<file path="src/rtl/ddr_app_arbiter.sv">
`timescale 1ns/1ps
// ddr_app_arbiter: shares one MIG 7-series app_* interface between two requesters (single-beat ops).
// Optional macro DDR_ARB_FIXED_PRIORITY_EN: port 0 always wins contention instead of round-robin.
module ddr_app_arbiter #(
    parameter int unsigned ADDR_WIDTH     = 28,
    parameter int unsigned APP_DATA_WIDTH = 128,
    parameter int unsigned MASK_WIDTH     = 16,
    parameter int unsigned RD_FIFO_DEPTH  = 16
) (
    input  logic                      ui_clk,
    input  logic                      ui_clk_sync_rst,
    input  logic                      init_calib_complete,

    input  logic                      p0_req_valid,
    output logic                      p0_req_ready,
    input  logic                      p0_req_write,
    input  logic [ADDR_WIDTH-1:0]     p0_req_addr,
    input  logic [APP_DATA_WIDTH-1:0] p0_req_wdata,
    input  logic [MASK_WIDTH-1:0]     p0_req_wmask,
    output logic                      p0_rsp_valid,
    output logic [APP_DATA_WIDTH-1:0] p0_rsp_data,

    input  logic                      p1_req_valid,
    output logic                      p1_req_ready,
    input  logic                      p1_req_write,
    input  logic [ADDR_WIDTH-1:0]     p1_req_addr,
    input  logic [APP_DATA_WIDTH-1:0] p1_req_wdata,
    input  logic [MASK_WIDTH-1:0]     p1_req_wmask,
    output logic                      p1_rsp_valid,
    output logic [APP_DATA_WIDTH-1:0] p1_rsp_data,

    output logic [ADDR_WIDTH-1:0]     app_addr,
    output logic [2:0]                app_cmd,
    output logic                      app_en,
    input  logic                      app_rdy,
    output logic [APP_DATA_WIDTH-1:0] app_wdf_data,
    output logic [MASK_WIDTH-1:0]     app_wdf_mask,
    output logic                      app_wdf_wren,
    output logic                      app_wdf_end,
    input  logic                      app_wdf_rdy,
    input  logic [APP_DATA_WIDTH-1:0] app_rd_data,
    input  logic                      app_rd_data_valid,
    input  logic                      app_rd_data_end,
    output logic                      err_unexpected_rd
);

    localparam int unsigned PTR_W = (RD_FIFO_DEPTH > 1) ? $clog2(RD_FIFO_DEPTH) : 1;
    localparam int unsigned CNT_W = $clog2(RD_FIFO_DEPTH + 1);

    typedef enum logic {
        S_IDLE,
        S_ISSUE
    } state_t;

    state_t                    r_state;
    state_t                    w_state_nxt;
    logic                      r_cmd_done;
    logic                      r_wdf_done;
    logic                      w_cmd_done_nxt;
    logic                      w_wdf_done_nxt;

    logic                      r_write;
    logic                      r_port;
    logic [2:0]                r_cmd;
    logic [ADDR_WIDTH-1:0]     r_addr;
    logic [APP_DATA_WIDTH-1:0] r_wdata;
    logic [MASK_WIDTH-1:0]     r_wmask;

    logic                      r_tag_mem [RD_FIFO_DEPTH];
    logic [PTR_W-1:0]          r_wr_ptr;
    logic [PTR_W-1:0]          r_rd_ptr;
    logic [CNT_W-1:0]          r_count;

    logic                      r_p0_rsp_valid;
    logic                      r_p1_rsp_valid;
    logic [APP_DATA_WIDTH-1:0] r_p0_rsp_data;
    logic [APP_DATA_WIDTH-1:0] r_p1_rsp_data;
    logic                      r_err;

    logic                      w_fifo_full;
    logic                      w_fifo_empty;
    logic                      w_elig0;
    logic                      w_elig1;
    logic                      w_grant_any;
    logic                      w_grant_port;
    logic                      w_sel_write;
    logic [ADDR_WIDTH-1:0]     w_sel_addr;
    logic [APP_DATA_WIDTH-1:0] w_sel_wdata;
    logic [MASK_WIDTH-1:0]     w_sel_wmask;
    logic                      w_cmd_fire;
    logic                      w_wdf_fire;
    logic                      w_push;
    logic                      w_pop;
    logic                      w_head_tag;
    logic                      w_unused;

    assign w_unused     = app_rd_data_end;

    assign w_fifo_full  = (r_count == CNT_W'(RD_FIFO_DEPTH));
    assign w_fifo_empty = (r_count == '0);

    // Writes never touch the tag FIFO, so only reads are throttled by its occupancy.
    assign w_elig0 = p0_req_valid && (p0_req_write || !w_fifo_full);
    assign w_elig1 = p1_req_valid && (p1_req_write || !w_fifo_full);

    assign w_grant_any = (r_state == S_IDLE) && init_calib_complete && !ui_clk_sync_rst
                         && (w_elig0 || w_elig1);

`ifdef DDR_ARB_FIXED_PRIORITY_EN
    assign w_grant_port = !w_elig0;
`else
    logic r_last_grant;

    always_comb begin
        if (w_elig0 && w_elig1) begin
            w_grant_port = !r_last_grant;
        end else begin
            w_grant_port = !w_elig0;
        end
    end

    always_ff @(posedge ui_clk) begin
        if (ui_clk_sync_rst) begin
            r_last_grant <= 1'b1;
        end else if (w_grant_any) begin
            r_last_grant <= w_grant_port;
        end
    end
`endif

    assign p0_req_ready = w_grant_any && !w_grant_port;
    assign p1_req_ready = w_grant_any &&  w_grant_port;

    assign w_sel_write = w_grant_port ? p1_req_write : p0_req_write;
    assign w_sel_addr  = w_grant_port ? p1_req_addr  : p0_req_addr;
    assign w_sel_wdata = w_grant_port ? p1_req_wdata : p0_req_wdata;
    assign w_sel_wmask = w_grant_port ? p1_req_wmask : p0_req_wmask;

    always_ff @(posedge ui_clk) begin
        if (ui_clk_sync_rst) begin
            r_write <= 1'b0;
            r_port  <= 1'b0;
            r_cmd   <= '0;
            r_addr  <= '0;
            r_wdata <= '0;
            r_wmask <= '0;
        end else if (w_grant_any) begin
            r_write <= w_sel_write;
            r_port  <= w_grant_port;
            r_cmd   <= w_sel_write ? 3'b000 : 3'b001;
            r_addr  <= w_sel_addr;
            r_wdata <= w_sel_wdata;
            r_wmask <= w_sel_wmask;
        end
    end

    assign w_cmd_fire = app_en && app_rdy;
    assign w_wdf_fire = app_wdf_wren && app_wdf_rdy;

    always_comb begin
        w_state_nxt    = r_state;
        w_cmd_done_nxt = r_cmd_done;
        w_wdf_done_nxt = r_wdf_done;
        app_en         = 1'b0;
        app_wdf_wren   = 1'b0;
        app_wdf_end    = 1'b0;
        case (r_state)
            S_IDLE: begin
                if (w_grant_any) begin
                    w_state_nxt    = S_ISSUE;
                    w_cmd_done_nxt = 1'b0;
                    w_wdf_done_nxt = 1'b0;
                end
            end
            S_ISSUE: begin
                app_en         = !r_cmd_done;
                app_wdf_wren   = r_write && !r_wdf_done;
                app_wdf_end    = r_write && !r_wdf_done;
                // Command and data channels close independently; leave once both are closed.
                w_cmd_done_nxt = r_cmd_done || (app_en && app_rdy);
                w_wdf_done_nxt = r_wdf_done || (app_wdf_wren && app_wdf_rdy);
                if (w_cmd_done_nxt && (w_wdf_done_nxt || !r_write)) begin
                    w_state_nxt    = S_IDLE;
                    w_cmd_done_nxt = 1'b0;
                    w_wdf_done_nxt = 1'b0;
                end
            end
            default: w_state_nxt = S_IDLE;
        endcase
    end

    always_ff @(posedge ui_clk) begin
        if (ui_clk_sync_rst) begin
            r_state    <= S_IDLE;
            r_cmd_done <= 1'b0;
            r_wdf_done <= 1'b0;
        end else begin
            r_state    <= w_state_nxt;
            r_cmd_done <= w_cmd_done_nxt;
            r_wdf_done <= w_wdf_done_nxt;
        end
    end

    assign app_addr     = r_addr;
    assign app_cmd      = r_cmd;
    assign app_wdf_data = r_wdata;
    assign app_wdf_mask = r_wmask;

    assign w_push     = w_cmd_fire && !r_write;
    assign w_pop      = app_rd_data_valid && !w_fifo_empty;
    assign w_head_tag = r_tag_mem[r_rd_ptr];

    always_ff @(posedge ui_clk) begin
        if (w_push) begin
            r_tag_mem[r_wr_ptr] <= r_port;
        end
    end

    always_ff @(posedge ui_clk) begin
        if (ui_clk_sync_rst) begin
            r_wr_ptr <= '0;
            r_rd_ptr <= '0;
            r_count  <= '0;
        end else begin
            if (w_push) begin
                r_wr_ptr <= (r_wr_ptr == PTR_W'(RD_FIFO_DEPTH - 1)) ? '0 : r_wr_ptr + PTR_W'(1);
            end
            if (w_pop) begin
                r_rd_ptr <= (r_rd_ptr == PTR_W'(RD_FIFO_DEPTH - 1)) ? '0 : r_rd_ptr + PTR_W'(1);
            end
            case ({w_push, w_pop})
                2'b10:   r_count <= r_count + CNT_W'(1);
                2'b01:   r_count <= r_count - CNT_W'(1);
                default: r_count <= r_count;
            endcase
        end
    end

    always_ff @(posedge ui_clk) begin
        if (ui_clk_sync_rst) begin
            r_p0_rsp_valid <= 1'b0;
            r_p1_rsp_valid <= 1'b0;
            r_p0_rsp_data  <= '0;
            r_p1_rsp_data  <= '0;
            r_err          <= 1'b0;
        end else begin
            r_p0_rsp_valid <= w_pop && !w_head_tag;
            r_p1_rsp_valid <= w_pop &&  w_head_tag;
            if (w_pop && !w_head_tag) begin
                r_p0_rsp_data <= app_rd_data;
            end
            if (w_pop && w_head_tag) begin
                r_p1_rsp_data <= app_rd_data;
            end
            if (app_rd_data_valid && w_fifo_empty) begin
                r_err <= 1'b1;
            end
        end
    end

    assign p0_rsp_valid      = r_p0_rsp_valid;
    assign p1_rsp_valid      = r_p1_rsp_valid;
    assign p0_rsp_data       = r_p0_rsp_data;
    assign p1_rsp_data       = r_p1_rsp_data;
    assign err_unexpected_rd = r_err;

endmodule

</file>
<file path="config.mk">
export PLATFORM = asap7
export DESIGN_NAME = ddr_app_arbiter
export DESIGN_NICKNAME = d
export VERILOG_FILES = /design/src/rtl/ddr_app_arbiter.sv
export SDC_FILE = /design/constraint.sdc
export NUM_CORES = 1
export LEC_CHECK = 0
export ABC_AREA = 1
export BUFFER_PORTS_ARGS = -buffer_cell BUFx3_ASAP7_75t_R
export CAP_MARGIN = 25
export CORE_AREA = 1 1 30.4 30.6
export CORNER = TC
export DETAILED_ROUTE_END_ITERATION = 16
export DIE_AREA = 0 0 31.4 31.6
export PLACE_DENSITY = 0.8
export SYNTH_ARGS = -nofsm -noshare
export SYNTH_HDL_FRONTEND = slang
export SYNTH_SLANG_ARGS = --single-unit
</file>
<file path="constraint.sdc">
# times in ps, capacitances in fF
create_clock -name ui_clk -period 440 [get_ports ui_clk]
set_input_delay 44 -clock ui_clk [delete_from_list [all_inputs] [get_ports ui_clk]]
set_output_delay 44 -clock ui_clk [all_outputs]
set_load 1 [all_outputs]
</file>
=== Yosys cells after proc, flatten, opt, wreduce, memory -nomap -nowiden ===
Memories as Yosys holds them, arrays and structs flattened. A register that Yosys moved wholly into a read port is not among the register bits.
Cells that the tools add are included.

* Output and inout bits: 439
* Bits in registers: 453
* Memories: 1
* RAM bits: 16
* Input port bits: 483

{| class="wikitable"
|+ Memories
! name !! depth !! bits a word !! rd ports !! clocked after Yosys merged registers in !! wr ports !! RTL line !! RTL
|-
| r_tag_mem || 16 || 1 || 1 || 1 || 1 || 69 || <nowiki>logic r_tag_mem [RD_FIFO_DEPTH];</nowiki>
|}

* Mux-type cells: 23
* Add/subtract/negate cells: 4
* Equal/unequal tests: 6
* Reductions and logical operators: 36
* Bitwise operators: 1

{| class="wikitable"
|+ Operator list
! cell !! number
|-
| $mux 128 || 1
|-
| $mux 28 || 1
|-
| $logic_and 1x1->1 || 18
|-
| $mux 16 || 1
|-
| $mux 4 || 4
|-
| $mux 1 || 12
|-
| $logic_not 1->1 || 10
|-
| $pmux 5 s2 || 1
|-
| $add 4x1->4 const B || 2
|-
| $eq 4x4->1 const B || 2
|-
| $logic_or 1x1->1 || 6
|-
| $pmux 1 s2 || 3
|-
| $add 5x1->5 const B || 1
|-
| $eq 5x5->1 const B || 1
|-
| $logic_not 5->1 || 1
|-
| $sub 5x1->5 const B || 1
|-
| $eq 2x1->1 const B || 1
|-
| $eq 2x2->1 const B || 1
|-
| $ne 2x2->1 const B || 1
|-
| $reduce_bool 2->1 || 1
|-
| $not 1->1 || 1
|}

=== Logic depth before layout (Yosys ltp) ===
Gate-level depths: netlist of the first run.

* Word-level depth: 8
* Depth in mapped cells: 15
* Depth with buffers taken out: 14

=== Worst setup path before layout of the first run ===
Ideal clock, no wire load.

* Path kind: reg2reg
* From: register r_cmd_done
* To: register r_count[3]
* Stages on the path, launching flop included: 16
* Arrival time: 386.6 ps
* Data required time: 434.3 ps
* Period minus slack after synthesis: 392.2 ps
* Path slack: 47.8 ps
* Path through: DFFHQNx1 -> INVx1 -> NOR2x1 -> AND3x1 -> BUFx2 -> INVx1 -> NAND2x1 -> INVx1 -> FAx1 -> INVx1 -> FAx1 -> XOR2x2 -> INVx1 -> NOR2x1 -> AO21x1 -> OA21x2

* Longest elaborated chain between the ends: 6
* Elaborated cells on any way between the ends: 8
* Classes of those cells: eq/ne (2); mux (2); reduce/logical (4)

{| class="wikitable"
|+ Ends and longest elaborated chain
! what !! RTL line !! RTL
|-
| start, declared || 57 || <nowiki>logic r_cmd_done;</nowiki>
|-
| start signal, assigned || 199 || <nowiki>r_cmd_done <= w_cmd_done_nxt;</nowiki>
|-
| $logic_not 1->1 (*) || 176 || <nowiki>app_en = !r_cmd_done;</nowiki>
|-
| $mux 1 (*) || 167 || <nowiki>case (r_state)</nowiki>
|-
| named net app_en || 34 || <nowiki>output logic app_en,</nowiki>
|-
| $logic_and 1x1->1 (*) || 157 || <nowiki>assign w_cmd_fire = app_en && app_rdy;</nowiki>
|-
| $logic_and 1x1->1 (*) || 209 || <nowiki>assign w_push = w_cmd_fire && !r_write;</nowiki>
|-
| $eq 2x1->1 or $eq 2x2->1 (tied branches) || 231 || <nowiki>case ({w_push, w_pop})</nowiki>
|-
| $pmux 5 s2 or $reduce_bool 2->1 (tied branches) || -- ||
|-
| end signal, assigned || 232 || <nowiki>2'b10: r_count <= r_count + CNT_W'(1);</nowiki>
|-
| end signal, assigned || 233 || <nowiki>2'b01: r_count <= r_count - CNT_W'(1);</nowiki>
|-
| end signal, assigned || 234 || <nowiki>default: r_count <= r_count;</nowiki>
|-
| end, declared || 72 || <nowiki>logic [CNT_W-1:0] r_count;</nowiki>
|}

Mark *: on every way through the listed nets, which the timed path passes. The rest lies on a longest branch.
A chain may end at the register's enable or synchronous reset.

=== Final worst setup path of the first run ===
* From: register r_count[2]
* To: register r_wdata[92], in the netlist app_wdf_data[92]

* Longest elaborated chain between the ends: 7
* Elaborated cells on any way between the ends: 12
* Classes of those cells: eq/ne (1); mux (2); reduce/logical (9)

{| class="wikitable"
|+ Ends and longest elaborated chain
! what !! RTL line !! RTL
|-
| $eq 5x5->1 (*) || 99 || <nowiki>assign w_fifo_full = (r_count == CNT_W'(RD_FIFO_DEPTH));</nowiki>
|-
| $logic_not 1->1 (*) || 103, 104 ||
|-
| $logic_or 1x1->1, on equally long branches || 103, 104 ||
|-
| $logic_and 1x1->1, on equally long branches || 103, 104 ||
|-
| $logic_not 1->1 or $logic_and 1x1->1 (tied branches) || 118, 115 ||
|-
| $mux 1 || 115 || <nowiki>if (w_elig0 && w_elig1) begin</nowiki>
|-
| $mux 128 || 136 || <nowiki>assign w_sel_wdata = w_grant_port ? p1_req_wdata : p0_req_wdata;</nowiki>
|-
| end signal, assigned || 152 || <nowiki>r_wdata <= w_sel_wdata;</nowiki>
|-
| end, declared || 66 || <nowiki>logic [APP_DATA_WIDTH-1:0] r_wdata;</nowiki>
|}

Every way passes the cells marked *; elsewhere a longest branch is shown, timed or not.

==> results of run 1 <==
-- through the flow --
step / TNS [ps] / std cells / instance area (sq um) / hold slack (ps)
after CTS: 0 / 5075 / 515 / -29.2
after global placement: 0 / 4175 / 440 / 50.8
after global routing: -0.614 / 5404 / 540 / -2.64
after detailed placement: 0 / 4175 / 440 / 51.3
final: 0 / 5404 / 540 / 3.90
after floorplan: 0 / 3106 / 359 / 49.6
-- worst paths after layout --
path | end | slack (ps)
worst max-delay path | app_wdf_data[92] | 6
worst min register to register | r_tag_mem[5] | 51
worst max register to register | app_wdf_data[92] | 6
worst min-delay path | app_wdf_data[41] | 4
-- layout by cell type, fill, tap and decap left out, types with 2 or more instances in the layout --
| cell type | instances |
|---|---|
| BUFx2 | 1174 |
| BUFx16f | 27 |
| BUFx6f | 26 |
| NAND2x1 | 210 |
| INVx3 | 5 |
| BUFx4f | 2 |
| INVx4 | 2 |
| BUFx10 | 7 |
| NAND3x1 | 2 |
| INVx2 | 2 |
| BUFx24 | 6 |
| INVx5 | 4 |
| NOR2x1 | 572 |
| OA21x2 | 11 |
| OR3x1 | 7 |
| INVx1 | 636 |
| TIELOx1 | 2 |
| AND2x2 | 306 |
| BUFx3 | 958 |
| OAI21x1 | 449 |
| NAND2x2 | 2 |
| AOI21x1 | 195 |
| AO21x1 | 9 |
| DFFHQNx1 | 470 |
| AND3x1 | 29 |
| NOR3x1 | 2 |
| FAx1 | 2 |
| BUFx8 | 4 |
-- report_power, final --
group | internal, mW | leakage (nW) | total [mW] | switching [mW]
Sequential | 1.88 | 105 | 2.03 | 0.148
Combinational | 1.32 | 410 | 2.72 | 1.39
Clock | 0.554 | 18.9 | 1.04 | 0.490
Total | 3.75 | 534 | 5.79 | 2.03
-- timing repair --
action	CTS	global route
pin swaps	1	3
hold endpoints to repair	435	99
hold buffers	849	325
endpoints found under the setup margin	2	2
setup buffers	2	2
resized for setup	2	3
cloned	2	2
-- tightest hold or removal path, cell delays in order --
cell     delay, ps
BUFx3           14
INVx1            8
NOR2x1          13
OAI21x1         14
BUFx2           20
AOI21x1          9
-- layout make-up --
cell class,count,area [sq um],share of cell area [%]
Clock buffer,36,11.1,2.05
Clock inverter,11,1.53,0.284
Multi-Input combinational cell,1801,177,32.9
Tie cell,2,0.0875,0.0162
Tap cell,273,7.96,1.48
Inverter,641,28.3,5.24
Timing Repair Buffer,2169,176,32.6
Sequential cell,471,137,25.5
-- sequential cells by signal, summed over array words and instances, names as in the netlist, named ones only --
register           cells
r_write                1
r_rd_ptr               4
p0_rsp_data          128
err_unexpected_rd      1
app_wdf_data         128
p1_rsp_data          128
p1_rsp_valid           1
app_cmd                1
p0_rsp_valid           1
r_count                5
app_wdf_mask          16
r_cmd_done             1
r_tag_mem             16
app_addr              28
r_last_grant           1
r_state                1
r_port                 1
r_wdf_done             1
r_wr_ptr               4
-- logic make-up after synthesis --
| kind of cell | after synthesis | share of synthesized area [%] |
|---|---|---|
| other cells | 1 | 0.0122 |
| buf+inv | 832 | 12.3 |
| simple gates | 1133 | 27.7 |
| fa+ha+maj | 2 | 0.114 |
| xor+xnor | 1 | 0.0447 |
| compound gates | 665 | 21.5 |
| flops | 471 | 38.3 |
-- routing by layer --
layer | vias to the layer above | GRT usage (%) | part of all wire (%)
M7 | - | 0 | 0
M6 | 0 | 0 | 0.11
M3 | 2763 | 27.1 | 48
M1 | 13216 | - | -
M2 | 17703 | 26.5 | 29
M4 | 896 | 5.66 | 13
M5 | 20 | 7.24 | 9.7
==> metrics, run 1 <==
HP Start=p0_req_wdata[41]; chip width=31.4 microns; final-report hold violation count=0; DRT M2 WL=3.67 mm; Power Density=between 10000 and 15000 nW/um^2; worst path cell trace=NAND2x2 > NOR2x2 > NAND2x2 > OAI21x1 > OAI21x1 > BUFx3 > BUFx6f > BUFx6f > AND2x2 > OAI21x1 > BUFx2 > AOI21x1 > BUFx2; FMAX=2.30 GHz; GP Congestion=0.610; Slowest-stage cell, CP=DFFHQNx1; Syn Area/Cell=0.116 sq um; # nets final=5598; Synth cell types=26; first-pass GRT wire length=16.9 mm; CTS root buffer=BUFx8; Clk Latency, worst-skew pair=about 100 ps; Post-DP HPWL=slightly above 8 mm; maximum vdd drop=0.00511 V; Slew @ Worst Pin=~210 ps; Worst Path Arrival=521 ps; P_leak=534 nW; stages on the worst setup path=13; max-cap viol count=0; Starting Density=41.6%; CTS tree=built; CP bufs+invs=5; Final Max Slew Viols=0; CP max stage delay=about 65 ps; dpl ws=57.4 ps; M3 WL post-DR=6.02 mm; Mapped Cells=3105; layout cell share with drive strength beyond 1=49.6%; DR vias=34598; Max Root-Sink Buffers=3; DR WL M4=between 1.5 and 2 mm; overall power=5.79 mW; critical path launch point=r_count[2]; 1st-iter DRT viols=around 580; vias in the first global route=30479; Worst slew margin=33.4%; final setup fails=0; critical-path maximum fanout=53; Ports=slightly above 900; Die Ht=roughly 32 microns; Synth top cells by count=638 x INVx1, 572 x NOR2x1, 471 x DFFHQNx1; H-tree depth=1; skew final=12.5 ps; warnings from Yosys=1; core outline area=863 sq um; Worst path most repeated cell=OAI21x1; area delta synth->final=50.4%; vias per cell=between 6 and 7; hold path depth=6; cts bufs inserted=27; number of clock sinks=between 400 and 500; buffers added on ports=918; Synth area leader=DFFHQNx1; CP startpoint kind=flop; Top FF cell, synth=DFFHQNx1; worst endpoint required time=526 ps; final worst path period share=between 90 and 100%; DRT Wirelength=12.6 mm; synth top area cells=DFFHQNx1 38%, OAI21x1 15%, NOR2x1 14%; Layout fillers=3244; R2R cell count=13; detailed-router iteration count before antenna repair=5; GRT Residual Overflow=0; Synth Cell Area=359 sq um; cell family with the largest share of critical-path delay=buffers and inverters; final setup margin=5.76 ps; post-synth top area share=38.3%; largest net degree at the start of global routing=71; DRC errors left=0; Final Core Density=62.5%; Hold Crit Class=in2reg; worst flop-to-flop path startpoint=r_count[2]; # diodes=0; GR Util All Layers=between 10% and 20%; clk slew on worst S/H paths=19 ps; count leader, synth=INVx1; Row Count=between 100 and 150; Period minus WS final=around 430 ps; critical path capture point type=flop; antenna viol nets, final=0; Async SR Flop Fraction=0%; WL/cell=~2.3 microns; Synth Register Bits=471; crit path kind=reg2reg; die area=about 990 sq um; post-synthesis sequential area ratio=38.3%; status=finished, final reports clean
(Power assumes the default switching activity.)
==> run 2: changes to the inputs <==
--- a/config.mk
+++ b/config.mk
@@ -13,6 +13,7 @@
 export DETAILED_ROUTE_END_ITERATION = 16
 export DIE_AREA = 0 0 31.4 31.6
 export PLACE_DENSITY = 0.8
+export RECOVER_POWER = 25
 export SYNTH_ARGS = -nofsm -noshare
 export SYNTH_HDL_FRONTEND = slang
 export SYNTH_SLANG_ARGS = --single-unit
==> run 2 against run 1 <==
Compared with the run above: hold slack better by 0.52 ps; sequential power about the same; power down 1.1%; via count about the same; critical path type unchanged.
==> metrics, run 2 (synthesis results as in run 1) <==
Period minus WS final=428 ps (-6.34 ps); GP Congestion=0.610 (unchanged); crit path capture=app_wdf_data[100]; clk slew on worst S/H paths=18 ps (about the same); # diodes=0 (unchanged); antenna viol nets, final=0 (unchanged); # nets final=5598 (unchanged); critical path launch point=r_count[2]; max-cap viol count=0 (unchanged); buffers added on ports=918 (unchanged); vias in the first global route=30479 (unchanged); layout cell share with drive strength beyond 1=49.6% (about the same); Row Count=109 (unchanged); Die Ht=31.6 microns (unchanged); CTS root buffer=BUFx8; number of clock sinks=471 (unchanged); Max Root-Sink Buffers=3 (unchanged); Final Core Density=62.2% (-0.36 points); most frequent cells in the layout=1387 x BUFx2, 745 x BUFx3, 637 x INVx1, 572 x NOR2x1, 470 x DFFHQNx1; die area=992 sq um (unchanged); CP startpoint kind=flop; detailed-router iteration count before antenna repair=5 (unchanged); Worst slew margin=31.4% (-2.1 points); M3 GRT Util=27.1% (unchanged); cts bufs inserted=27 (unchanged); Worst Path Arrival=513 ps (-8 ps); DRT Wirelength=12.6 mm (+0.15%); worst reg2reg endpoint=app_wdf_data[100]; Most Crowded Layer GR=M3; hold path depth=6 (unchanged); DP Area=440 sq um (unchanged); overall power=5.73 mW (-1.1%); vias per cell=6.40 (about the same); R2R cell count=13 (unchanged); Final Max Slew Viols=0 (unchanged); critical-path maximum fanout=51 (-3.8%); WL/cell=2.33 microns (+0.15%); DR vias=34604 (+0.017%); most common cell after layout, fill and taps aside=BUFx2; Placed Cells=4175 (unchanged); Finished Layout Cells=5404 (unchanged); critical path capture point type=flop; Post-DP HPWL=8.16 mm (unchanged); maximum vdd drop=0.00502 V (-1.7%); Reg2Reg Setup Slack=12 ps (+6 ps); P_leak=522 nW (-2.2%); M2 Use GR=26.5% (unchanged); final setup fails=0 (unchanged); Hold Crit Class=in2reg; Ports=922 (unchanged); worst endpoint required time=525 ps (-2 ps); final-report hold violation count=0 (unchanged); first-pass GRT wire length=16.9 mm (unchanged); final worst path period share=97.2% (-1.4 points); Slew @ Worst Pin=220 ps (+6.57 ps); FMAX=2.34 GHz (+1.5%); GR Util All Layers=13.5% (unchanged); Layout fillers=3379 (+4.2%); skew final=12.1 ps (-0.396 ps); area delta synth->final=49.5%; largest net degree at the start of global routing=71 (unchanged); GRT Residual Overflow=0 (unchanged); crit path kind=reg2reg; fin area=536 sq um (-0.58%); DRC errors left=0 (unchanged); grt M4 use=5.66% (unchanged); Clk Latency, worst-skew pair=102 ps (about the same); final hold slack=4.43 ps (+0.524 ps); CTS tree=built; core outline area=863 sq um (unchanged); chip width=31.4 microns (unchanged); 1st-iter DRT viols=561 (-2.9%); status=finished, final reports clean; Starting Density=41.6% (unchanged); Power Density=10700 nW/um^2 (-0.48%); H-tree depth=1 (unchanged); worst flop-to-flop path startpoint=r_count[2]
[run 2: worst max-delay path, stage by stage (launching register included)]
cell and delay [ps]:
DFFHQNx1 65, NAND2x2 25, NOR2x2 21, NAND2x2 16, OAI21x1 15, OAI21x1 31
BUFx3 32, BUFx6f 22, BUFx6f 40, AND2x2 40, OAI21x1 10, BUFx2 24
AOI21x1 11, BUFx2 26
[run 2: how the worst min path moves through the flow]
stage | end | from
floorplan | r_tag_mem[5] | r_tag_mem[5]
global route | app_wdf_data[41] | p0_req_wdata[41]
finish | app_wdf_data[41] | p0_req_wdata[41]
global placement | r_tag_mem[5] | r_tag_mem[5]
CTS | app_wdf_data[3] | p0_req_wdata[3]
detailed placement | r_tag_mem[5] | r_tag_mem[5]
[run 2: per-stage QoR]
step,TNS (ps),setup slack [ps]
CTS,0,1.23
global placement,0,61.3
global route,-0.614,-0.614
floorplan,0,47.8
detailed placement,0,57.4
finish,0,12.1
[run 2: final cells by class]
class	instances	area, sq um	share of cell area (%)
clock inverters	11	1.53	0.285
flip-flops and latches	471	137	25.6
inverters	641	28.2	5.26
tie cells	2	0.0875	0.0163
repair buffers	2169	173	32.2
multi-input cells	1801	177	33.1
well taps	273	7.96	1.48
clock buffers	36	11.1	2.06
[run 2: power by group]
part | leakage (nW) | switching [mW] | internal, mW
logic | 398 | 1.39 | 1.26
registers | 105 | 0.149 | 1.88
clock network | 18.9 | 0.492 | 0.554
[run 2: routing by layer]
layer | wire (microns) | vias up
M2 | 3690 | 17783
M3 | 6040 | 2723
M4 | 1670 | 868
M7 | 0 | -
M5 | 1200 | 10
M6 | 3 | 4
M1 | - | 13216
[run 2: what timing repair did]
action,in CTS,in global routing
pin swaps,1,3
setup endpoints to repair,2,2
setup buffers,2,2
cloned,2,2
resized for setup,2,3
hold endpoints to repair,435,99
hold buffers,849,325
